File: src/rtl/light_phase_timer_if.sv
// Signal bundle between the traffic-light phase timer and its neighbours.
// The master drives the count enable and pedestrian request; the slave (the timer) returns phase status.
interface light_phase_timer_if #(
  parameter int CNT_W = 4
) ();
  logic             enable;
  logic             ped_req;
  logic             advance;
  logic [1:0]       phase;
  logic [CNT_W-1:0] remaining;
  logic             ped_ack;

  modport master (
    output enable,
    output ped_req,
    input  advance,
    input  phase,
    input  remaining,
    input  ped_ack
  );

  modport slave (
    input  enable,
    input  ped_req,
    output advance,
    output phase,
    output remaining,
    output ped_ack
  );
endinterface

File: src/rtl/light_phase_timer.sv
// Phase pacing for the RED/GREEN/YELLOW light FSM.
// Counts a per-phase dwell, strobes advance on the last cycle, and shortens GREEN after a pedestrian request.
module light_phase_timer #(
  parameter int RED_TICKS    = 8,
  parameter int GREEN_TICKS  = 6,
  parameter int YELLOW_TICKS = 2,
  parameter int CNT_W        = 4
) (
  input  logic                clock,
  input  logic                reset,
  light_phase_timer_if.slave  bus
);

  typedef enum logic [1:0] {
    PH_RED    = 2'd0,
    PH_GREEN  = 2'd1,
    PH_YELLOW = 2'd2,
    PH_BAD    = 2'd3
  } phase_e;

  localparam logic [CNT_W-1:0] RED_LOAD    = CNT_W'(RED_TICKS - 1);
  localparam logic [CNT_W-1:0] GREEN_LOAD  = CNT_W'(GREEN_TICKS - 1);
  localparam logic [CNT_W-1:0] YELLOW_LOAD = CNT_W'(YELLOW_TICKS - 1);
  localparam logic [CNT_W-1:0] CNT_ZERO    = CNT_W'(1'b0);
  localparam logic [CNT_W-1:0] CNT_ONE     = CNT_W'(1'b1);

  // Each dwell must be at least one cycle and TICKS-1 must fit the counter.
  if (RED_TICKS < 1 || RED_TICKS > (1 << CNT_W)) begin : g_bad_red
    $error("light_phase_timer: RED_TICKS out of range for CNT_W");
  end
  if (GREEN_TICKS < 1 || GREEN_TICKS > (1 << CNT_W)) begin : g_bad_green
    $error("light_phase_timer: GREEN_TICKS out of range for CNT_W");
  end
  if (YELLOW_TICKS < 1 || YELLOW_TICKS > (1 << CNT_W)) begin : g_bad_yellow
    $error("light_phase_timer: YELLOW_TICKS out of range for CNT_W");
  end

  phase_e           phase_r;
  phase_e           phase_nx_s;
  logic [CNT_W-1:0] rem_r;
  logic [CNT_W-1:0] rem_nx_s;
  logic             pend_r;
  logic             pend_nx_s;
  logic             ack_r;
  logic             ack_nx_s;

  // Next phase/count, pedestrian latch and acknowledge strobe.
  always_comb begin
    phase_nx_s = phase_r;
    rem_nx_s   = rem_r;
    pend_nx_s  = pend_r | bus.ped_req;
    ack_nx_s   = 1'b0;
    if (bus.enable) begin
      case (phase_r)
        PH_RED: begin
          if (rem_r == CNT_ZERO) begin
            phase_nx_s = PH_GREEN;
            rem_nx_s   = GREEN_LOAD;
          end else begin
            rem_nx_s = rem_r - CNT_ONE;
          end
        end
        PH_GREEN: begin
          if (rem_r == CNT_ZERO) begin
            phase_nx_s = PH_YELLOW;
            rem_nx_s   = YELLOW_LOAD;
          end else if (pend_r && (rem_r > CNT_ONE)) begin
            rem_nx_s = CNT_ONE;
          end else begin
            rem_nx_s = rem_r - CNT_ONE;
          end
        end
        PH_YELLOW: begin
          if (rem_r == CNT_ZERO) begin
            phase_nx_s = PH_RED;
            rem_nx_s   = RED_LOAD;
            ack_nx_s   = pend_r;
            // A request on the serving edge itself starts a new pending request.
            pend_nx_s  = bus.ped_req;
          end else begin
            rem_nx_s = rem_r - CNT_ONE;
          end
        end
        default: begin
          phase_nx_s = PH_RED;
          rem_nx_s   = RED_LOAD;
        end
      endcase
    end else begin
      phase_nx_s = phase_r;
      rem_nx_s   = rem_r;
    end
  end

  // State registers with synchronous reset.
  always_ff @(posedge clock) begin
    if (reset) begin
      phase_r <= PH_RED;
      rem_r   <= RED_LOAD;
      pend_r  <= 1'b0;
      ack_r   <= 1'b0;
    end else begin
      phase_r <= phase_nx_s;
      rem_r   <= rem_nx_s;
      pend_r  <= pend_nx_s;
      ack_r   <= ack_nx_s;
    end
  end

  assign bus.phase     = phase_r;
  assign bus.remaining = rem_r;
  assign bus.ped_ack   = ack_r;
  assign bus.advance   = bus.enable & (rem_r == CNT_ZERO) & (phase_r != PH_BAD);

endmodule

File: src/flat_wrapper.sv
// flat-port wrapper written by rule: the top's interface ports become plain ports
module light_phase_timer_flat 
#(
  parameter int RED_TICKS    = 8,
  parameter int GREEN_TICKS  = 6,
  parameter int YELLOW_TICKS = 2,
  parameter int CNT_W        = 4
)
  (clock, reset, bus_enable, bus_ped_req, bus_advance, bus_phase, bus_remaining, bus_ped_ack);
  light_phase_timer_if #(.CNT_W(CNT_W)) bus_i ();
  input  logic clock;
  input  logic reset;
  input wire logic [$bits(bus_i.enable)-1:0] bus_enable;
  input wire logic [$bits(bus_i.ped_req)-1:0] bus_ped_req;
  output wire logic [$bits(bus_i.advance)-1:0] bus_advance;
  output wire logic [$bits(bus_i.phase)-1:0] bus_phase;
  output wire logic [$bits(bus_i.remaining)-1:0] bus_remaining;
  output wire logic [$bits(bus_i.ped_ack)-1:0] bus_ped_ack;
  assign bus_i.enable = bus_enable;
  assign bus_i.ped_req = bus_ped_req;
  assign bus_advance = bus_i.advance;
  assign bus_phase = bus_i.phase;
  assign bus_remaining = bus_i.remaining;
  assign bus_ped_ack = bus_i.ped_ack;
  light_phase_timer #(.RED_TICKS(RED_TICKS), .GREEN_TICKS(GREEN_TICKS), .YELLOW_TICKS(YELLOW_TICKS), .CNT_W(CNT_W)) u_core (.clock(clock), .reset(reset), .bus(bus_i));
endmodule
File: config.mk
export PLATFORM = asap7
export DESIGN_NAME = light_phase_timer_flat
export DESIGN_NICKNAME = d
export VERILOG_FILES = /design/src/rtl/light_phase_timer_if.sv /design/src/rtl/light_phase_timer.sv /design/src/flat_wrapper.sv
export SDC_FILE = /design/constraint.sdc
export NUM_CORES = 1
export LEC_CHECK = 0
export BUFFER_PORTS_ARGS = -buffer_cell BUFx4_ASAP7_75t_R
export CAP_MARGIN = 20
export CORE_MARGIN = 1
export CORE_UTILIZATION = 40
export CORNER = TC
export DETAILED_ROUTE_END_ITERATION = 12
export SLEW_MARGIN = 20
export SYNTH_ARGS = -nofsm -noshare
export SYNTH_HDL_FRONTEND = slang
export SYNTH_SLANG_ARGS = --single-unit
export TNS_END_PERCENT = 100
File: constraint.sdc
# times in ps, capacitances in fF
create_clock -name clock -period 350 [get_ports clock]
set_input_delay 52.5 -clock clock [delete_from_list [all_inputs] [get_ports clock]]
set_output_delay 52.5 -clock clock [all_outputs]
set_load 0.5 [all_outputs]
==> tab_implementation.tex, run 1 <==
\begin{tabular}{lr}
\hline
Metric & Value \\
\hline
\multicolumn{2}{l}{\textbf{Status}} \\
Result of the run & finished clean \\
\multicolumn{2}{l}{\textbf{Yosys}} \\
Combinational family with the most area after synthesis & compound AO/OA/AOI/OAI gates \\
Nets in the synthesized netlist & 56 \\
Average footprint of a synthesized cell & 0.127 um\^{}2 \\
Library cell occupying the most area in the post-synthesis netlist & DFFHQNx1\_ASAP7\_75t\_R \\
Fraction of synthesized cell area taken by the top area cell type & between 30\% and 40\% \\
Synthesized-area fraction occupied by adder cells & 0\% \\
Library cell with the highest instance count after synthesis & INVx1\_ASAP7\_75t\_R \\
Fraction of the mapped netlist area in simple logic gates & about a quarter \\
Synth Warn \# & 1 \\
Top FF cell, synth & DFFHQNx1\_ASAP7\_75t\_R \\
Synth cell count leaders & 10 x INVx1\_ASAP7\_75t\_R, 8 x DFFHQNx1\_ASAP7\_75t\_R, 6 x OA21x2\_ASAP7\_75t\_R \\
Proportion of register bits with asynchronous set or reset after synthesis & 0\% \\
Synthesis-stage register bit count & 8 \\
Instance count of the mapped netlist & 52 \\
Post-Synthesis Cell Area & 6.62 um\^{}2 \\
Parity-gate share of the synthesized area counting xor and xnor cells & 0\% \\
Post-synthesis compound-gate area fraction & between 30\% and 40\% \\
Share of synthesized area occupied by flip-flops and latches & 35.2\% \\
Synth unique cells & 19 \\
Top cells by area in the synthesized netlist & DFFHQNx1\_ASAP7\_75t\_R 35\%, AOI211x1\_ASAP7\_75t\_R 11\%, OA21x2\_ASAP7\_75t\_R 9.3\%, AND3x1\_ASAP7\_75t\_R 6.6\%, INVx1\_ASAP7\_75t\_R 6.6\% \\
\multicolumn{2}{l}{\textbf{Timing}} \\
Actual slew at the worst max-slew pin & 64.8 ps \\
Final worst path period need & about 270 ps \\
Setup repair after global routing missed its margin & false \\
Final-report max-slew violation count & 0 \\
Hold violation total from the final report & 0 \\
Setup TNS Final & 0 ps \\
Worst relative slew slack & roughly 80\% \\
Endpoints failing setup & 0 \\
Share of the clock period used by the worst path & 75.8\% \\
Fmax & between 3000 and 4000 MHz \\
Worst Skew & 1.82 ps \\
\multicolumn{2}{l}{\textbf{Pwr}} \\
Cell-internal power & around 0.040 mW \\
Total power divided by cell area & 6190 nW/um\^{}2 \\
Leak Pwr & roughly 7.8 nW \\
Reported net switching power & 0.0129 mW \\
Combinational Power Share & between 10\% and 20\% \\
Power share of the sequential group & a little over half \\
Clock Power Share & 34.2\% \\
Worst ir drop on vdd & $\sim$1200 uV \\
Switching fraction of total power & approximately 24\% \\
\multicolumn{2}{l}{\textbf{Place}} \\
Routability-driven placement congestion ratio & between 0.4 and 0.5 \\
Port Buffer Count & 11 \\
HPWL after detailed placement & 86.5 um \\
\multicolumn{2}{l}{\textbf{Worst setup path}} \\
Slowest stage delay, CP & approximately 74 ps \\
Data arrival time at the worst-slack endpoint & between 200 and 250 ps \\
Crit path required time & 298 ps \\
Slowest-stage cell, CP & DFFHQNx1\_ASAP7\_75t\_R \\
Crit path buffers/inverters & 1 \\
Startpoint kind of the worst setup timing path & flop \\
Crit Path Category & flop to primary output \\
Crit-path leading delay family & simple AND/OR/NAND/NOR gates \\
Critical path depth & 3 \\
Worst reg2reg path startpoint & u\_core.bus.remaining[2]\$\_SDFFE\_PP1P\_ \\
Max FO, Critical Path & 7 \\
Worst reg2reg setup slack & approximately 150 ps \\
Endpoint of the worst register-to-register path & u\_core.pend\_r\$\_SDFF\_PP0\_ \\
Worst setup path endpoint & bus\_advance \\
Crit-path cells & AND5x2 > AND2x2 > BUFx4 \\
Endpoint kind of the worst setup timing path & primary output \\
FF-to-FF path depth & 4 \\
Startpoint of the worst setup timing path & u\_core.bus.remaining[2]\$\_SDFFE\_PP1P\_ \\
\multicolumn{2}{l}{\textbf{Cells and area}} \\
Fraction of final layout cells sized beyond drive strength 1 & between 40\% and 50\% \\
Number of antenna diodes & 0 \\
Post-synthesis to final-layout area growth & 29.1\% \\
Fill cell instance count of the final layout & 95 \\
Fraction of the core area covered by cells at the end of the flow & 56.6\% \\
Number of nets at the end of the flow & 70 \\
\multicolumn{2}{l}{\textbf{Floorplan}} \\
Core Area & around 15 um\^{}2 \\
Die height & approximately 6.1 um \\
I/O pins & 12 \\
Effective utilization at floorplan & roughly 44\% \\
Total die area & about 37 um\^{}2 \\
Cell Rows & 14 \\
Chip Width & between 6 and 7 um \\
\multicolumn{2}{l}{\textbf{Clocking}} \\
CTS resizes & 0 \\
Hold-fix buffer count after cts & 0 \\
Skew-Pair Late Insertion Delay & roughly 38 ps \\
Number of clock buffers inserted by TritonCTS & 3 \\
TritonCTS clock tree & built \\
CTS clk-pin slew, worst paths & 16 ps \\
Clock root buffer & BUFx2\_ASAP7\_75t\_R \\
Postcts setup bufs & 0 \\
Number of buffers on the longest clock path & 2 \\
\# clock sinks & 8 \\
H-Tree Depth & 1 \\
\multicolumn{2}{l}{\textbf{Global routing}} \\
Number of global-route vias before repair & between 400 and 500 \\
M3 routing resource usage after global routing & 7.52\% \\
Wire length of the first global-routing pass & $\sim$190 um \\
Maximum number of pins on one net before global-route repair & 9 \\
Global-route total usage across every layer & between 4 and 5\% \\
Global-route track usage on M4 & 4.18\% \\
GRT Max-Usage Layer & M2 \\
Leftover overflow at the end of global routing & 0 \\
M2 demand-to-capacity share in global routing & approximately 9.2\% \\
\multicolumn{2}{l}{\textbf{Detailed routing}} \\
Number of detailed-routing iterations run before antenna repair & 1 \\
Final WL & $\sim$110 um \\
Via density per instance & roughly 5.2 \\
DRT antenna net count & 0 \\
Routed WL per cell & $\sim$1.2 um \\
Detailed router's first-iteration violation count & 0 \\
DRC viols & 0 \\
Via count & 480 \\
\multicolumn{2}{l}{\textbf{Worst hold path}} \\
Path type of the worst min-delay path & input pin to flop \\
\multicolumn{2}{l}{\textbf{Job}} \\
Count of max-cap constraint violations & 0 \\
\hline
\end{tabular}
==> power by group through the flow <==
stage | Clock, mW | Combinational [mW] | Sequential [mW]
after floorplan | 0 | 0.00404 | 0.0297
after global placement | 0 | 0.00593 | 0.0298
after detailed placement | 0 | 0.00586 | 0.0298
after CTS | 0.0185 | 0.00590 | 0.0290
after global routing | 0.0195 | 0.00619 | 0.0290
final | 0.0181 | 0.00584 | 0.0290
==> registers in the layout (all words and copies together) (netlist names) <==
signal and count:
u_core.bus.ped_ack 1, u_core.bus.phase 2, u_core.bus.remaining 4, u_core.pend_r 1
==> placed cells by master, fill, tap and decap left out, drive strengths merged <==
cell type | netlist | layout
AND2 | 2 | 2
AND3 | 5 | 5
AND4 | 1 | 1
AND5 | 1 | 1
AO21 | 2 | 2
AOI211 | 4 | 4
AOI22 | 1 | 1
BUF | 2 | 14
DFFHQN | 8 | 8
INV | 10 | 10
NAND2 | 1 | 1
NOR2 | 3 | 3
OA21 | 6 | 6
OA211 | 1 | 1
OAI21 | 2 | 2
OR2 | 1 | 1
OR3 | 2 | 2
==> per-stage QoR <==
stage / power [mW] / setup slack, ps / area [um^2] / std cells / hold slack [ps]
5_1_grt: 0.0548 / 77.4 / 8.54 / 92 / 30.8
2_1_floorplan: 0.0337 / 154 / 6.62 / 52 / 49.0
3_3_place_gp: 0.0357 / 128 / 8.33 / 89 / 61.6
3_5_place_dp: 0.0357 / 128 / 8.33 / 89 / 61.5
6_report: 0.0529 / 84.8 / 8.54 / 92 / 32.4
4_1_cts: 0.0534 / 83.9 / 8.54 / 92 / 32.0
==> layout make-up <==
cell class                      instances  area (um^2)  area share (%)
Multi-Input combinational cell         32         3.62            42.3
Tap cell                               28        0.816            9.56
Clock buffer                            3        0.219            2.56
Sequential cell                         8         2.33            27.3
Timing Repair Buffer                   11         1.12            13.1
Inverter                               10        0.437            5.12
==> layer usage <==
layer,vias up,routed length [um]
M7,-,0
M6,0,0
M5,0,3
M4,10,14
M3,27,48
M2,241,43
M1,202,-
==> how the worst min path moves through the flow <==
stage | slack (ps) | start | end | depth (start not counted)
2_1_floorplan | 49 | reset | u_core.bus.remaining[3]$_SDFFE_PP0P_ | 1
3_3_place_gp | 62 | u_core.bus.remaining[3]$_SDFFE_PP0P_ | u_core.bus.remaining[3]$_SDFFE_PP0P_ | 1
3_5_place_dp | 61 | u_core.bus.remaining[3]$_SDFFE_PP0P_ | u_core.bus.remaining[3]$_SDFFE_PP0P_ | 1
4_1_cts | 32 | reset | u_core.bus.remaining[3]$_SDFFE_PP0P_ | 2
5_1_grt | 31 | reset | u_core.bus.remaining[3]$_SDFFE_PP0P_ | 2
6_report | 32 | reset | u_core.bus.remaining[3]$_SDFFE_PP0P_ | 2
==> cell families (layout without fill, tap and decap cells) <==
group           after synthesis  count (layout)
flops                         8               8
buf+inv                      12              24
simple gates                 16              16
compound gates               16              16
(Power assumes the default switching activity.)
==> inputs of run 2 (changes only) <==
- PLACE_DENSITY: default -> 0.66
- clock period: 350 -> 240 ps (I/O delays scaled with it)
==> tab_implementation.tex, run 2 (synthesis gave the netlist of run 1 again) <==
\begin{tabular}{lr}
\hline
Metric & Value \\
\hline
\multicolumn{2}{l}{\textbf{Status}} \\
Result of the run & finished clean \\
\multicolumn{2}{l}{\textbf{Worst setup path}} \\
Crit path required time & 204 ps \\
Slowest stage delay, CP & approximately 60 ps \\
Endpoint of the worst register-to-register path & u\_core.bus.remaining[0]\$\_SDFFE\_PP1P\_ \\
Worst reg2reg path startpoint & u\_core.bus.remaining[1]\$\_SDFFE\_PP1P\_ \\
Data arrival time at the worst-slack endpoint & slightly below 200 ps \\
Crit-path leading delay family & simple AND/OR/NAND/NOR gates \\
FF-to-FF path depth & 5 \\
Slowest-stage cell, CP & DFFHQNx1\_ASAP7\_75t\_R \\
Crit path buffers/inverters & 1 \\
Worst reg2reg setup slack & 33 ps \\
Startpoint kind of the worst setup timing path & flop \\
Max FO, Critical Path & 6 \\
Crit Path Category & flop to primary output \\
Crit-path cells & AND5x2 > AND2x2 > BUFx4 \\
Endpoint kind of the worst setup timing path & primary output \\
\multicolumn{2}{l}{\textbf{Clocking}} \\
CTS clk-pin slew, worst paths & between 15 and 20 ps \\
Skew-Pair Late Insertion Delay & 37 ps \\
\# clock sinks & 8 \\
Number of buffers on the longest clock path & 2 \\
Clock root buffer & BUFx2\_ASAP7\_75t\_R \\
TritonCTS clock tree & built \\
H-Tree Depth & 1 \\
CTS resizes & 0 \\
Number of clock buffers inserted by TritonCTS & 3 \\
\multicolumn{2}{l}{\textbf{Global routing}} \\
M3 routing resource usage after global routing & a little under 7\% \\
Maximum number of pins on one net before global-route repair & 9 \\
Leftover overflow at the end of global routing & 0 \\
M2 demand-to-capacity share in global routing & around a tenth \\
Global-route track usage on M4 & a little over 2\% \\
Global-route total usage across every layer & under 10\% \\
Number of global-route vias before repair & roughly 450 \\
Wire length of the first global-routing pass & around 200 um \\
GRT Max-Usage Layer & M2 \\
\multicolumn{2}{l}{\textbf{Timing}} \\
Setup repair after global routing missed its margin & false \\
Final worst path period need & about 230 ps \\
Final-report max-slew violation count & 0 \\
Worst relative slew slack & approximately 80\% \\
Actual slew at the worst max-slew pin & 64.3 ps \\
Setup TNS Final & 0 ps \\
Worst Skew & between 2 and 2.5 ps \\
Hold violation total from the final report & 0 \\
Fmax & 4320 MHz \\
Endpoints failing setup & 0 \\
Share of the clock period used by the worst path & between 90\% and 100\% \\
\multicolumn{2}{l}{\textbf{Cells and area}} \\
Top library cells by usage in the layout, fill and taps aside & 11 x BUFx4\_ASAP7\_75t\_R, 10 x INVx1\_ASAP7\_75t\_R, 8 x DFFHQNx1\_ASAP7\_75t\_R \\
Fraction of the core area covered by cells at the end of the flow & about three fifths \\
Fraction of final layout cells sized beyond drive strength 1 & between 40 and 50\% \\
Max FFs per register & 4 \\
Post-synthesis to final-layout area growth & 34.4\% \\
Finished layout cell area & 8.89 um\^{}2 \\
Number of nets at the end of the flow & 74 \\
Most frequent standard cell in the layout excluding fill and tap cells & BUFx4\_ASAP7\_75t\_R \\
Number of antenna diodes & 0 \\
\multicolumn{2}{l}{\textbf{Detailed routing}} \\
Detailed router's first-iteration violation count & 12 \\
Number of detailed-routing iterations run before antenna repair & 2 \\
Via density per instance & 5.29 \\
DRT antenna net count & 0 \\
Routed WL per cell & about 1.2 um \\
Routed wl M4 & 8 um \\
Via count & 508 \\
M3 Wirelength & approximately 52 um \\
Final WL & approximately 110 um \\
DRC viols & 0 \\
M2 Routed Length & $\sim$47 um \\
\multicolumn{2}{l}{\textbf{Pwr}} \\
Total power divided by cell area & roughly 9000 nW/um\^{}2 \\
Total power draw & approximately 0.078 mW \\
Leak Pwr & $\sim$8.5 nW \\
Worst ir drop on vdd & about 1600 uV \\
\multicolumn{2}{l}{\textbf{Place}} \\
Routability-driven placement congestion ratio & between 0.4 and 0.5 \\
Instance area after placement & between 8 and 9 um\^{}2 \\
Port Buffer Count & 11 \\
HPWL after detailed placement & around 92 um \\
\multicolumn{2}{l}{\textbf{Job}} \\
Count of max-cap constraint violations & 0 \\
\multicolumn{2}{l}{\textbf{Worst hold path}} \\
Path type of the worst min-delay path & input pin to flop \\
Startpoint of the most critical hold path & reset \\
Cell depth of the worst hold path & 2 \\
Endpoint of the worst hold-timing path & u\_core.bus.remaining[3]\$\_SDFFE\_PP0P\_ \\
\multicolumn{2}{l}{\textbf{Floorplan}} \\
Cell Rows & 14 \\
I/O pins & 12 \\
Chip Width & between 6 and 7 um \\
Core Area & around 15 um\^{}2 \\
Die height & slightly above 6 um \\
Total die area & about 37 um\^{}2 \\
Effective utilization at floorplan & $\sim$44\% \\
\hline
\end{tabular}
==> run 2: cell types whose count changed in the layout (fill, tap and decap cells not counted), sizes merged <==
cell / before / now
BUF: 14 / 18
==> run 2: worst max path at each step <==
stage                                              start                       endpoint  slack (ps)  cells after the start
finish              u_core.bus.remaining[2]$_SDFFE_PP1P_                    bus_advance           9                      3
global route        u_core.bus.remaining[2]$_SDFFE_PP1P_                    bus_advance           3                      3
CTS                 u_core.bus.remaining[3]$_SDFFE_PP0P_                    bus_advance           1                      3
detailed placement  u_core.bus.remaining[1]$_SDFFE_PP1P_                    bus_advance          39                      3
global placement    u_core.bus.remaining[1]$_SDFFE_PP1P_                    bus_advance          38                      3
floorplan           u_core.bus.remaining[2]$_SDFFE_PP1P_  u_core.bus.ped_ack$_SDFF_PP0_          44                      3
==> run 2: final cells by class <==
| cell class | count | area [um^2] |
|---|---|---|
| clock buffers | 3 | 0.219 |
| fillers | 90 | 6.21 |
| inverters | 10 | 0.437 |
| multi-input cells | 32 | 3.62 |
| flip-flops and latches | 8 | 2.33 |
| well taps | 28 | 0.816 |
| repair buffers | 15 | 1.47 |
==> run 2: worst register-to-register path, stage delays in order, from the launching register on <==
cell,delay (ps)
DFFHQNx1_ASAP7_75t_R,59
BUFx3_ASAP7_75t_R,27
AND4x1_ASAP7_75t_R,31
AOI211x1_ASAP7_75t_R,22
OR3x1_ASAP7_75t_R,38
AO21x2_ASAP7_75t_R,25
==> run 2: layer usage <==
metal	up-vias	share of wire, %
M5	0	5.3
M6	0	0
M2	264	41
M1	210	-
M3	23	46
M4	11	7.0
M7	-	0
==> run 2: timing repair <==
item | 4_1_cts | 5_1_grt
gates cloned | 0 | 0
hold buffers | 0 | 0
pin swaps | 0 | 1
setup buffers | 1 | 1
setup endpoints to repair | 1 | 1
==> run 2: report_power, final <==
group          internal [mW]  leakage, nW  switching, mW
Sequential            0.0407         1.75       0.000864
Clock                 0.0128        0.205         0.0131
Combinational        0.00555         6.53        0.00475
==> run 2: per-stage QoR <==
step,setup slack (ps),instances,hold WS [ps]
after floorplan,43.9,52,32.5
after global placement,38.0,91,58.0
after detailed placement,38.7,91,58.0
after CTS,1.02,95,15.7
after global routing,3.24,96,14.9
final,8.61,96,15.3
